[config.mk]
export PLATFORM = ihp-sg13g2
export DESIGN_NAME = des_key_schedule_flat
export DESIGN_NICKNAME = d
export VERILOG_FILES = /design/src/rtl/des_key_schedule_pkg.sv /design/src/rtl/des_key_schedule_if.sv /design/src/rtl/des_key_schedule_pc2.sv /design/src/rtl/des_key_schedule.sv /design/src/flat_wrapper.sv
export SDC_FILE = /design/constraint.sdc
export NUM_CORES = 1
export LEC_CHECK = 0
export BUFFER_PORTS_ARGS = -buffer_cell sg13g2_buf_4
export CELL_PAD_IN_SITES_DETAIL_PLACEMENT = 1
export CELL_PAD_IN_SITES_GLOBAL_PLACEMENT = 2
export CORE_ASPECT_RATIO = 1.75
export CORE_MARGIN = 20
export CORE_UTILIZATION = 34
export DETAILED_ROUTE_END_ITERATION = 16
export HOLD_SLACK_MARGIN = 0.02
export PLACE_DENSITY = 0.9
export SLEW_MARGIN = 10
export SYNTH_ARGS = -nofsm -noshare
export SYNTH_HDL_FRONTEND = slang
export SYNTH_SLANG_ARGS = --single-unit
[constraint.sdc]
create_clock -name clk -period 1.7 [get_ports clk]
set_clock_uncertainty 0.05 [all_clocks]
set_input_delay 0.085 -clock clk [delete_from_list [all_inputs] [get_ports clk]]
set_output_delay 0.085 -clock clk [all_outputs]
set_load 0.03 [all_outputs]
[src/rtl/des_key_schedule_pkg.sv]
// DES key-schedule constants: PC-1/PC-2 selection tables, per-round shift counts,
// FSM state encoding and 28-bit half rotation helpers. Table entries use FIPS bit numbering (1 = MSB).
package des_key_schedule_pkg;

  typedef enum logic {
    ST_IDLE = 1'b0,
    ST_RUN  = 1'b1
  } state_e;

  localparam int PC1 [56] = '{
    57, 49, 41, 33, 25, 17,  9,
     1, 58, 50, 42, 34, 26, 18,
    10,  2, 59, 51, 43, 35, 27,
    19, 11,  3, 60, 52, 44, 36,
    63, 55, 47, 39, 31, 23, 15,
     7, 62, 54, 46, 38, 30, 22,
    14,  6, 61, 53, 45, 37, 29,
    21, 13,  5, 28, 20, 12,  4
  };

  localparam int PC2 [48] = '{
    14, 17, 11, 24,  1,  5,
     3, 28, 15,  6, 21, 10,
    23, 19, 12,  4, 26,  8,
    16,  7, 27, 20, 13,  2,
    41, 52, 31, 37, 47, 55,
    30, 40, 51, 45, 33, 48,
    44, 49, 39, 56, 34, 53,
    46, 42, 50, 36, 29, 32
  };

  localparam logic [1:0] SHIFT [1:16] = '{
    2'd1, 2'd1, 2'd2, 2'd2, 2'd2, 2'd2, 2'd2, 2'd2,
    2'd1, 2'd2, 2'd2, 2'd2, 2'd2, 2'd2, 2'd2, 2'd1
  };

  // The schedule only ever rotates by 1 or 2; other amounts leave the half untouched.
  function automatic logic [27:0] rol28(input logic [27:0] x, input logic [1:0] n);
    logic [27:0] r;
    case (n)
      2'd1:    r = {x[26:0], x[27]};
      2'd2:    r = {x[25:0], x[27:26]};
      default: r = x;
    endcase
    return r;
  endfunction

  function automatic logic [27:0] ror28(input logic [27:0] x, input logic [1:0] n);
    logic [27:0] r;
    case (n)
      2'd1:    r = {x[0], x[27:1]};
      2'd2:    r = {x[1:0], x[27:2]};
      default: r = x;
    endcase
    return r;
  endfunction

endpackage

[src/rtl/des_key_schedule_if.sv]
// Key-load request and subkey valid/ready stream between the key schedule and its consumer.
interface des_key_schedule_if;
  logic [63:0] key_in;
  logic        key_load;
  logic        decrypt;
  logic        busy;
  logic        subkey_valid;
  logic        subkey_ready;
  logic [47:0] subkey_o;
  logic [3:0]  round_o;
  logic        done;

  modport master (
    output key_in, key_load, decrypt, subkey_ready,
    input  busy, subkey_valid, subkey_o, round_o, done
  );

  modport slave (
    input  key_in, key_load, decrypt, subkey_ready,
    output busy, subkey_valid, subkey_o, round_o, done
  );
endinterface

[src/rtl/des_key_schedule_pc2.sv]
// Combinational PC-2: selects 48 of the 56 {C,D} bits to form one round subkey.
module des_key_schedule_pc2
  import des_key_schedule_pkg::*;
(
  input  logic [55:0] cd_i,
  output logic [47:0] k_o
);

  // Bits 9,18,22,25,35,38,43,54 of {C,D} never reach the subkey.
  logic [7:0] dropped_unused;

  genvar gi;
  generate
    for (gi = 0; gi < 48; gi++) begin : g_sel
      assign k_o[47-gi] = cd_i[56-PC2[gi]];
    end
  endgenerate

  assign dropped_unused = {cd_i[47], cd_i[38], cd_i[34], cd_i[31],
                           cd_i[21], cd_i[18], cd_i[13], cd_i[2]};

endmodule

[src/rtl/des_key_schedule.sv]
// DES key schedule: streams K1..K16 (encrypt) or K16..K1 (decrypt) over a valid/ready
// handshake, one subkey per transfer, with a one-cycle done pulse after the last one.
module des_key_schedule
  import des_key_schedule_pkg::*;
(
  input  logic              clk,
  input  logic              rst,
  des_key_schedule_if.slave bus
);

  state_e      state_q, state_d;
  logic [27:0] c_q, c_d;
  logic [27:0] d_q, d_d;
  logic [3:0]  step_q, step_d;
  logic        dir_q, dir_d;
  logic        done_q, done_d;

  logic [55:0] pc1_key;
  logic [7:0]  parity_unused;
  logic [47:0] subkey;

  genvar gi;
  generate
    for (gi = 0; gi < 56; gi++) begin : g_pc1
      assign pc1_key[55-gi] = bus.key_in[64-PC1[gi]];
    end
    for (gi = 0; gi < 8; gi++) begin : g_parity
      assign parity_unused[gi] = bus.key_in[8*gi];
    end
  endgenerate

  des_key_schedule_pc2 u_pc2 (
    .cd_i ({c_q, d_q}),
    .k_o  (subkey)
  );

  always_comb begin
    state_d = state_q;
    c_d     = c_q;
    d_d     = d_q;
    step_d  = step_q;
    dir_d   = dir_q;
    done_d  = 1'b0;
    case (state_q)
      ST_IDLE: begin
        if (bus.key_load) begin
          // Decrypt starts from C16/D16, which equal the unrotated C0/D0.
          if (bus.decrypt) begin
            c_d = pc1_key[55:28];
            d_d = pc1_key[27:0];
          end else begin
            c_d = rol28(pc1_key[55:28], SHIFT[1]);
            d_d = rol28(pc1_key[27:0], SHIFT[1]);
          end
          dir_d   = bus.decrypt;
          step_d  = 4'd0;
          state_d = ST_RUN;
        end
      end
      ST_RUN: begin
        if (bus.subkey_ready) begin
          if (step_q == 4'd15) begin
            state_d = ST_IDLE;
            step_d  = 4'd0;
            done_d  = 1'b1;
          end else begin
            step_d = step_q + 4'd1;
            if (dir_q) begin
              c_d = ror28(c_q, SHIFT[5'd16 - {1'b0, step_q}]);
              d_d = ror28(d_q, SHIFT[5'd16 - {1'b0, step_q}]);
            end else begin
              c_d = rol28(c_q, SHIFT[{1'b0, step_q} + 5'd2]);
              d_d = rol28(d_q, SHIFT[{1'b0, step_q} + 5'd2]);
            end
          end
        end
      end
      default: state_d = ST_IDLE;
    endcase
  end

  always_ff @(posedge clk) begin
    if (rst) begin
      state_q <= ST_IDLE;
      c_q     <= '0;
      d_q     <= '0;
      step_q  <= '0;
      dir_q   <= 1'b0;
      done_q  <= 1'b0;
    end else begin
      state_q <= state_d;
      c_q     <= c_d;
      d_q     <= d_d;
      step_q  <= step_d;
      dir_q   <= dir_d;
      done_q  <= done_d;
    end
  end

  assign bus.busy         = (state_q == ST_RUN);
  assign bus.subkey_valid = (state_q == ST_RUN);
  assign bus.subkey_o     = subkey;
  assign bus.round_o      = step_q;
  assign bus.done         = done_q;

endmodule
[src/flat_wrapper.sv]
// flat-port wrapper written by rule: the top's interface ports become plain ports
module des_key_schedule_flat import des_key_schedule_pkg::*;
  (clk, rst, bus_key_in, bus_key_load, bus_decrypt, bus_subkey_ready, bus_busy, bus_subkey_valid, bus_subkey_o, bus_round_o, bus_done);
  des_key_schedule_if bus_i ();
  input  logic clk;
  input  logic rst;
  input wire logic [$bits(bus_i.key_in)-1:0] bus_key_in;
  input wire logic [$bits(bus_i.key_load)-1:0] bus_key_load;
  input wire logic [$bits(bus_i.decrypt)-1:0] bus_decrypt;
  input wire logic [$bits(bus_i.subkey_ready)-1:0] bus_subkey_ready;
  output wire logic [$bits(bus_i.busy)-1:0] bus_busy;
  output wire logic [$bits(bus_i.subkey_valid)-1:0] bus_subkey_valid;
  output wire logic [$bits(bus_i.subkey_o)-1:0] bus_subkey_o;
  output wire logic [$bits(bus_i.round_o)-1:0] bus_round_o;
  output wire logic [$bits(bus_i.done)-1:0] bus_done;
  assign bus_i.key_in = bus_key_in;
  assign bus_i.key_load = bus_key_load;
  assign bus_i.decrypt = bus_decrypt;
  assign bus_i.subkey_ready = bus_subkey_ready;
  assign bus_busy = bus_i.busy;
  assign bus_subkey_valid = bus_i.subkey_valid;
  assign bus_subkey_o = bus_i.subkey_o;
  assign bus_round_o = bus_i.round_o;
  assign bus_done = bus_i.done;
  des_key_schedule u_core (.clk(clk), .rst(rst), .bus(bus_i));
endmodule
==> results, run 1 <==
- The run finished, with violations left.
- The checks that failed: max-fanout violations.
- For the final routed database, the setup TNS stands at 0 ns.
- The starting density of the core is 0.348.
- The Metal3 wirelength from detailed routing is approximately 11000 µm.
- The initial antenna violation count is 0.
- The worst setup slack for register-to-register paths is around 0.2 ns.
- Fill cells in the final layout number approximately 2000.
- Of the total power, the share spent switching nets is 0.225.
- The endpoint of the worst register-to-register path is u_core.c_q[4].
- The vias per cell is 5.93.
- The headroom to the max-slew limit is 0.886.
- The critical-path maximum fanout is 7.
- The row count is 57.
- The worst setup path is launched from a register.
- Before antenna repair, the detailed router went through 4 iterations.
- The clock tree from TritonCTS is built.
- The mean instance size in the synthesized netlist is roughly 13 µm².
- The number of gates resized after CTS is 0.
- The count of clock tree sinks is 63.
- The number of cells on the critical path is 8.
- The buffer depth of the longest clock path is 2.
- The number of hold violations in the final report is 0.
- For this run, the register share of the synthesized area comes to 0.328.
- The final routed DRC violation total is 0.
- Of the cells placed in the final design, the portion with a size suffix greater than 1 is 0.178.
- Data on the critical path is required at its endpoint by 1.82 ns.
- The wire length the detailed router placed on Metal2 is ~14000 µm.
- For this run, the share of the core covered by cells in the final layout is 0.449.
- The final wirelength is 25400 µm.
- The slew at the pin closest to its max-slew limit is ~0.28 ns.
- The floorplan die area is around 43000 µm².
- The worst flop-to-flop path startpoint is u_core.bus.round_o[1].
- The detailed-route wire length per cell is ~28 µm.
- The share of total power dissipated in the clock network is 0.382.
- The number of buffers created by CTS is 17.
- The worst hold path class is input pin to register.
- The worst-path cell with the longest stage delay is sg13g2_dfrbpq_1.
- The total congestion overflow is 0.
- The depth of the worst register-to-register path is 8.
- The category of cells accounting for the largest share of critical-path delay is simple AND/OR/NAND/NOR gates.
- Clock-pin slew was measured on the worst setup and hold paths at 0.03 ns.
- The number of instances in the synthesized netlist is between 700 and 800.
- The total power divided by cell area is about 420 nW/µm².
- The total of buffers placed on input and output ports is around 120.
- The number of setup violations in the final report is 0.
- The critical path starts at u_core.bus.round_o[1].
- On the worst path, the slowest cell contributes a delay of between 0.2 and 0.25 ns.
- The number of well taps is 0.
- Walking the worst path, the cells encountered are nand4_1 -> buf_1 -> nand2_2 -> nor2_2 -> buf_4 -> buf_1 -> nand3_1 -> and3_1.
- Clock tree synthesis selected as its root buffer the cell sg13g2_buf_8.
- Across the VDD grid, the largest voltage drop is approximately 20 mV.
- From bottom edge to top edge, the die measures 260 µm.
- The cell type with the highest occurrence count on the critical path is sg13g2_buf_1.
- The cell area that synthesis handed to floorplanning was ~9400 µm².
- The leakage component of the power is 912 nW.
- The wire-length estimate of the detail-placed layout is 20700 µm.
- The number of global-route vias before repair is roughly 5800.
- In this run the post-CTS setup repair buffer count came out at 0.
- The core region area is 27000 µm².
- The worst setup path is captured at a register.
- Subtracting the final worst setup slack from the clock period gives approximately 1.5 ns.
- The Yosys warning count is 1.
- Data arrives at the worst endpoint at about 1.6 ns.
- The layout-stage area growth over the synthesis result is 29.0%.
- The switching component of the power is 1.16 mW.
- The first global-routing pass estimated between 40000 and 50000 µm of wire.
- The final layout contains 987 nets.
- The timing endpoint of the critical path is u_core.c_q[4].
- The antenna diode count is 0.
- The number of max-fanout violations in the final report is 1.
- Max-cap violations in this run came to 0.
- The count of boundary I/O pins is approximately 120.
- Setup repair after global routing left no endpoint under its margin.
- The number of max-slew violations in the final report is 0.
- The routability-driven placement congestion ratio is 0.549.
- The maximum clock rate is ~660 MHz.
- The floorplan step set the die width to between 150 and 200 µm.
- The classification of the worst setup path is register to register.
- The Metal4 wirelength from detailed routing is 424 µm.
- The worst-case setup margin in the final layout is about 0.20 ns.
- The later pin in the worst-skew pair is clocked with a latency of 0.30 ns.
- In the finished design, the share of the clock period the worst path needs comes to 0.885.
- The internal power of the cells is approximately 4.0 mW.
- The global-route usage over all layers is 0.0806.
- The routed layout has 5435 vias.
- Entering global routing, the biggest net connects 17 pins.
- In this run the number of H-tree levels came out at 4.
- The number of buffers and inverters on the critical path is 3.
- The share of total power dissipated in combinational logic is 0.176.
- The final antenna-violating net count is 0.
- Counting distinct cell types in the post-synthesis netlist gives 32.
- The number of DRC markers in iteration 0 is 240.
- The register share of total power is 0.442.
- The post-synthesis sequential element count is 63.
- The worst setup timing slack at the placement stage is about 0.23 ns.
## cell type report
cell class,instances,area (µm²),area share
Inverter,39,212,0.0175
Multi-Input combinational cell,517,5060,0.417
Timing Repair Buffer,217,2560,0.211
Sequential cell,63,3090,0.254
Clock inverter,1,5.44,0.000449
Tie cell,63,457,0.0377
Clock buffer,17,749,0.0618
## cells by family after synthesis
kind of cell | count (synthesis) | share of synthesized area
compound gates | 165 | 0.191
xor+xnor | 2 | 0.00309
buf+inv | 151 | 0.133
flops | 63 | 0.328
mux | 10 | 0.0193
other cells | 1 | 0.000772
simple gates | 340 | 0.325
## per-stage QoR
stage	instances	power (mW)	hold slack [ns]	instance area [µm²]
2_1_floorplan	794	2.84	0.204	9860
3_3_place_gp	895	3.19	0.254	11300
3_5_place_dp	895	3.20	0.255	11300
4_1_cts	916	5.19	0.0251	12100
5_1_grt	917	5.36	0.0208	12100
6_report	917	5.14	0.0425	12100
## cell usage in the layout, fill, tap and decap left out, types with 2 or more instances in the layout
cell	count
sg13g2_or4_1	4
sg13g2_buf_8	5
sg13g2_mux2_1	10
sg13g2_nor2_1	19
sg13g2_nor3_1	14
sg13g2_nand2_2	2
sg13g2_inv_1	40
sg13g2_dfrbpq_1	63
sg13g2_nor2_2	3
sg13g2_o21ai_1	72
sg13g2_nand3_1	74
sg13g2_buf_1	76
sg13g2_nand3b_1	2
sg13g2_nand4_1	5
sg13g2_and2_1	17
sg13g2_and3_1	36
sg13g2_buf_16	16
sg13g2_buf_4	118
sg13g2_a221oi_1	51
sg13g2_a22oi_1	2
sg13g2_xor2_1	2
sg13g2_a21oi_2	2
sg13g2_tiehi	63
sg13g2_dlygate4sd3_1	4
sg13g2_nand2b_1	54
sg13g2_a21oi_1	36
sg13g2_buf_2	15
sg13g2_nand2_1	103
sg13g2_nor2b_1	5
## cells in the mapped netlist (all sizes together)
cell	count	area, µm²
and3	36	457
and2	17	154
nand4	5	54.4
nand2b	54	490
or4	4	58.1
nor2	22	171
nand3	74	671
mux2	10	181
nor3	14	127
dfrbpq	63	3090
nand3b	2	25.4
buf	112	1040
inv	39	212
nor2b	5	45.4
or2	1	9.07
o21ai	72	653
tiehi	1	7.26
nand2	105	769
xor2	2	29.0
a21o	2	27.2
a22oi	2	21.7
nor4	1	21.8
a21oi	38	356
a221oi	51	740
## state kept, by name, summed over array words and instances (netlist names)
register / flops
u_core.bus.busy: 1
u_core.bus.done: 1
u_core.bus.round_o: 4
u_core.c_q: 28
u_core.d_q: 28
u_core.dir_q: 1
## what timing repair did
| action | CTS | global route |
|---|---|---|
| hold endpoints to repair | 10 | 1 |
| endpoints found under the setup margin | 0 | 0 |
| hold buffers | 3 | 1 |
## tightest hold or removal path: cells and delay by family
kind            cells  cell delay [ns]
simple gates        3             0.15
buf+inv             1             0.06
compound gates      1             0.05
## power groups by stage
stage	clock network (mW)	logic (mW)	registers, mW
6_report	1.96	0.906	2.28
5_1_grt	2.07	0.999	2.29
4_1_cts	2.00	0.913	2.28
3_5_place_dp	0	0.903	2.29
3_3_place_gp	0	0.892	2.29
2_1_floorplan	0	0.595	2.24
## routing by layer
metal,vias to the layer above,track usage,share of wire
Metal2,2505,0.204,0.54
Metal1,2864,-,-
Metal3,66,0.127,0.45
Metal4,0,0,0.017
Metal5,-,0,0
## worst min-delay path by stage
stage | from | end | slack (ns) | cells past startpoint
floorplan | bus_key_load | u_core.bus.busy | 0.20 | 2
global placement | bus_subkey_ready | u_core.bus.round_o[1] | 0.25 | 3
detailed placement | bus_subkey_ready | u_core.bus.round_o[1] | 0.26 | 3
CTS | bus_key_in[10] | u_core.d_q[18] | 0.03 | 5
global route | bus_key_in[38] | u_core.c_q[16] | 0.02 | 4
finish | bus_key_in[10] | u_core.d_q[18] | 0.04 | 5
Note: power is estimated with default switching activity, not from simulation.
==> run 2: changes to the inputs <==
Settings changed: SETUP_SLACK_MARGIN set to 0.4.
==> run 2 against run 1 <==
  * The flow still finishes with violations (max-fanout violations)
  * Worst hold slack gained 0.0019 ns
  * Cell count grew 2.8%
  * Power grew 4.2%
  * Via count grew 1.5%
  * Final area grew 5.3%
  * Critical path depth shrank 1
  * Largest power group unchanged
  * Critical endpoint is now u_core.c_q[26]
  * Combinational power grew 6.8%
  * Global-route usage grew 0.065 points
  * Fmax grew 17%
  * Non-clock buffer count grew 12
  * Highest routed layer unchanged
  * Setup slack gained 0.22 ns
==> results, run 2 (synthesis gave the netlist of run 1 again) <==
- The flow ran to the end, but the final reports show violations.
- The final reports fail on max-fanout violations.
- After detailed routing, the number of remaining DRC violations is 0.
- Adding up every negative setup slack in the final design gives 0 ns.
- The first TritonRoute pass finished after 4 iterations.
- In this run, CTS created clock tree buffers numbering 17.
- Derived from the worst setup path, the maximum achievable clock frequency is around 780 MHz.
- The library cells used most frequently in the layout, excluding fill and tap cells, are sg13g2_buf_4 (126), sg13g2_nand2_1 (89), sg13g2_buf_1 (75).
- The count of clock tree sinks is 63.
- The worst setup path is launched from a register.
- The path class of the tightest hold or removal check is input pin to register.
- In the routed layout, each cell is associated on average with a via count of 5.85.
- The number of global-route vias before repair is ~5800.
- Entering global routing, the biggest net connects 17 pins.
- TritonCTS built the clock tree.
- The detailed-route wire length per cell is between 20 and 30 µm.
- The number of hold violations in the final report was 0.
- Of all nets on the critical path, the largest fanout is 7.
- Detailed placement ended at an HPWL of roughly 21000 µm.
- The number of max-slew violations in the final report was 0.
- Of the cells placed in the final design, the portion with a size suffix greater than 1 is 0.234.
- At the end of routability-driven placement, the weighted congestion stood at between 0.5 and 0.6.
- The most numerous cell type found on the critical path is sg13g2_buf_2.
- The total of buffers placed on input and output ports is 115.
- The H-tree depth is 4.
- STA puts the critical path data arrival time at around 1.4 ns.
- Clock-pin slew was measured on the worst setup and hold paths at roughly 0.030 ns.
- In the detailed route, the total length drawn on Metal3 is roughly 12000 µm.
- The first global-routing pass estimated about 40000 µm of wire.
- The buffer cell driving the clock tree root is sg13g2_buf_8.
- The tool flagged a number of max-cap violations equal to 0.
- On the critical path, the stage with the largest delay is an instance of sg13g2_or4_1.
- In this run the static leakage power is between 800 and 900 nW.
- The antenna diode count is 0.
- The starting density of the core is 0.348.
- Relative to the synthesized area, the layout overhead comes to 35.9%.
- The largest voltage drop on the vdd net is just under 10 mV.
- The initial antenna violation count is 0.
- The headroom to the max-slew limit is 0.858.
- On the worst path, the slowest cell contributes a delay of between 0.2 and 0.25 ns.
- Power spread over the standard cell area amounts to about 420 nW/µm².
- The die covers 43100 µm².
- The count of nets left with antenna violations once routing finished came out at 0.
- The die span in y is approximately 260 µm.
- The width of the die is ~170 µm.
- The total congestion overflow is 0.
- For the finished layout, the period the worst path requires is roughly 1.3 ns.
- The clock reaches the later pin of the worst-skew pair after approximately 0.31 ns.
- For the pin with the worst max-slew slack, the measured transition is 0.355 ns.
- The number of max-fanout violations in the final report came to 1.
- The global-route usage over all layers is 0.0813.
- The number of DRC markers in iteration 0 is between 200 and 300.
- The classification of the worst setup path is register to register.
- The final wirelength is roughly 26000 µm.
- The critical path data required time is between 1.5 and 2 ns.
- The net total in the final layout is between 900 and 1000.
- The core region area is 27000 µm².
- The detailed router placed 5517 vias in this run.
- The flow inserted 0 tap cells.
- Dividing the final minimum period by the clock period gives 0.758.
- After floorplanning, the core was divided into 57 placement rows.
- The buffer depth of the longest clock path is 2.
- The library cell used most frequently in the layout, excluding fill and tap cells, is sg13g2_buf_4.
- STA classifies the critical path endpoint as a register.
- The count of boundary I/O pins is 124.
- The number of setup violations in the final report is 0.
- The signal on the critical path passes through nand4_1 -> buf_2 -> a21oi_2 -> buf_8 -> buf_2 -> or4_1 -> a221oi_1.
- For this block, wires on Metal2 add up to between 10000 and 15000 µm.
- Setup repair after global routing could not meet its margin everywhere.
- The total placed cells including tap cells is 895.
- The post-route non-filler standard cell count is approximately 940.
- The Metal4 wirelength from detailed routing is 339 µm.
- The post-route worst hold slack is 0.0445 ns.
- Power comes to between 5 and 6 mW.
==> run 2: area by class of cell <==
class	count	area, µm²
Sequential cell	63	3100
Clock buffer	31	851
Timing Repair Buffer	229	2990
Clock inverter	1	5.44
Multi-Input combinational cell	517	5170
Tie cell	63	457
Inverter	39	214
Fill cell	1966	14200
==> run 2: worst paths after layout <==
check / from / end / slack, ns / depth (start not counted)
worst max-delay path: u_core.bus.round_o[2] / u_core.c_q[26] / 0.41 / 7
worst min register to register: u_core.d_q[13] / u_core.d_q[13] / 0.30 / 2
worst max register to register: u_core.bus.round_o[2] / u_core.c_q[26] / 0.41 / 7
worst min-delay path: bus_key_in[37] / u_core.c_q[8] / 0.04 / 4
==> run 2: critical path: cells and delay by family (launching register included) <==
family | cells | cell delay, ns
buffers and inverters | 3 | 0.33
AND/OR/NAND/NOR | 2 | 0.28
AO/OA/AOI/OAI | 2 | 0.26
flip-flops | 1 | 0.21
==> run 2: where the power goes <==
group          total [mW]  internal [mW]  switching, mW
combinational       0.968          0.456          0.513
sequential           2.28           2.17          0.113
clock                2.11           1.50          0.605
total                5.36           4.13           1.23
==> run 2: what timing repair did <==
| item | CTS | global route |
|---|---|---|
| pin swaps | 2 | 32 |
| setup endpoints to repair | 55 | 55 |
| endpoints found under the hold margin | 10 | 0 |
| hold buffers | 5 | 0 |
| setup buffers | 5 | 6 |
| gates resized for setup | 32 | 58 |
==> run 2: per-stage QoR <==
stage	utilization	setup slack (ns)	instance area (µm²)
after floorplan	-	0.432	9860
after global placement	0.419	0.256	11300
after detailed placement	0.419	0.219	11300
after CTS	0.459	0.386	12400
after global routing	0.473	0.291	12800
final	0.473	0.412	12800
==> run 2: routing by layer <==
layer | GRT usage | share of wire | vias to the layer above
Metal1 | - | - | 2898
Metal2 | 0.208 | 0.54 | 2535
Metal3 | 0.127 | 0.45 | 84
Metal4 | 0 | 0.013 | 0
Metal5 | 0 | 0 | -
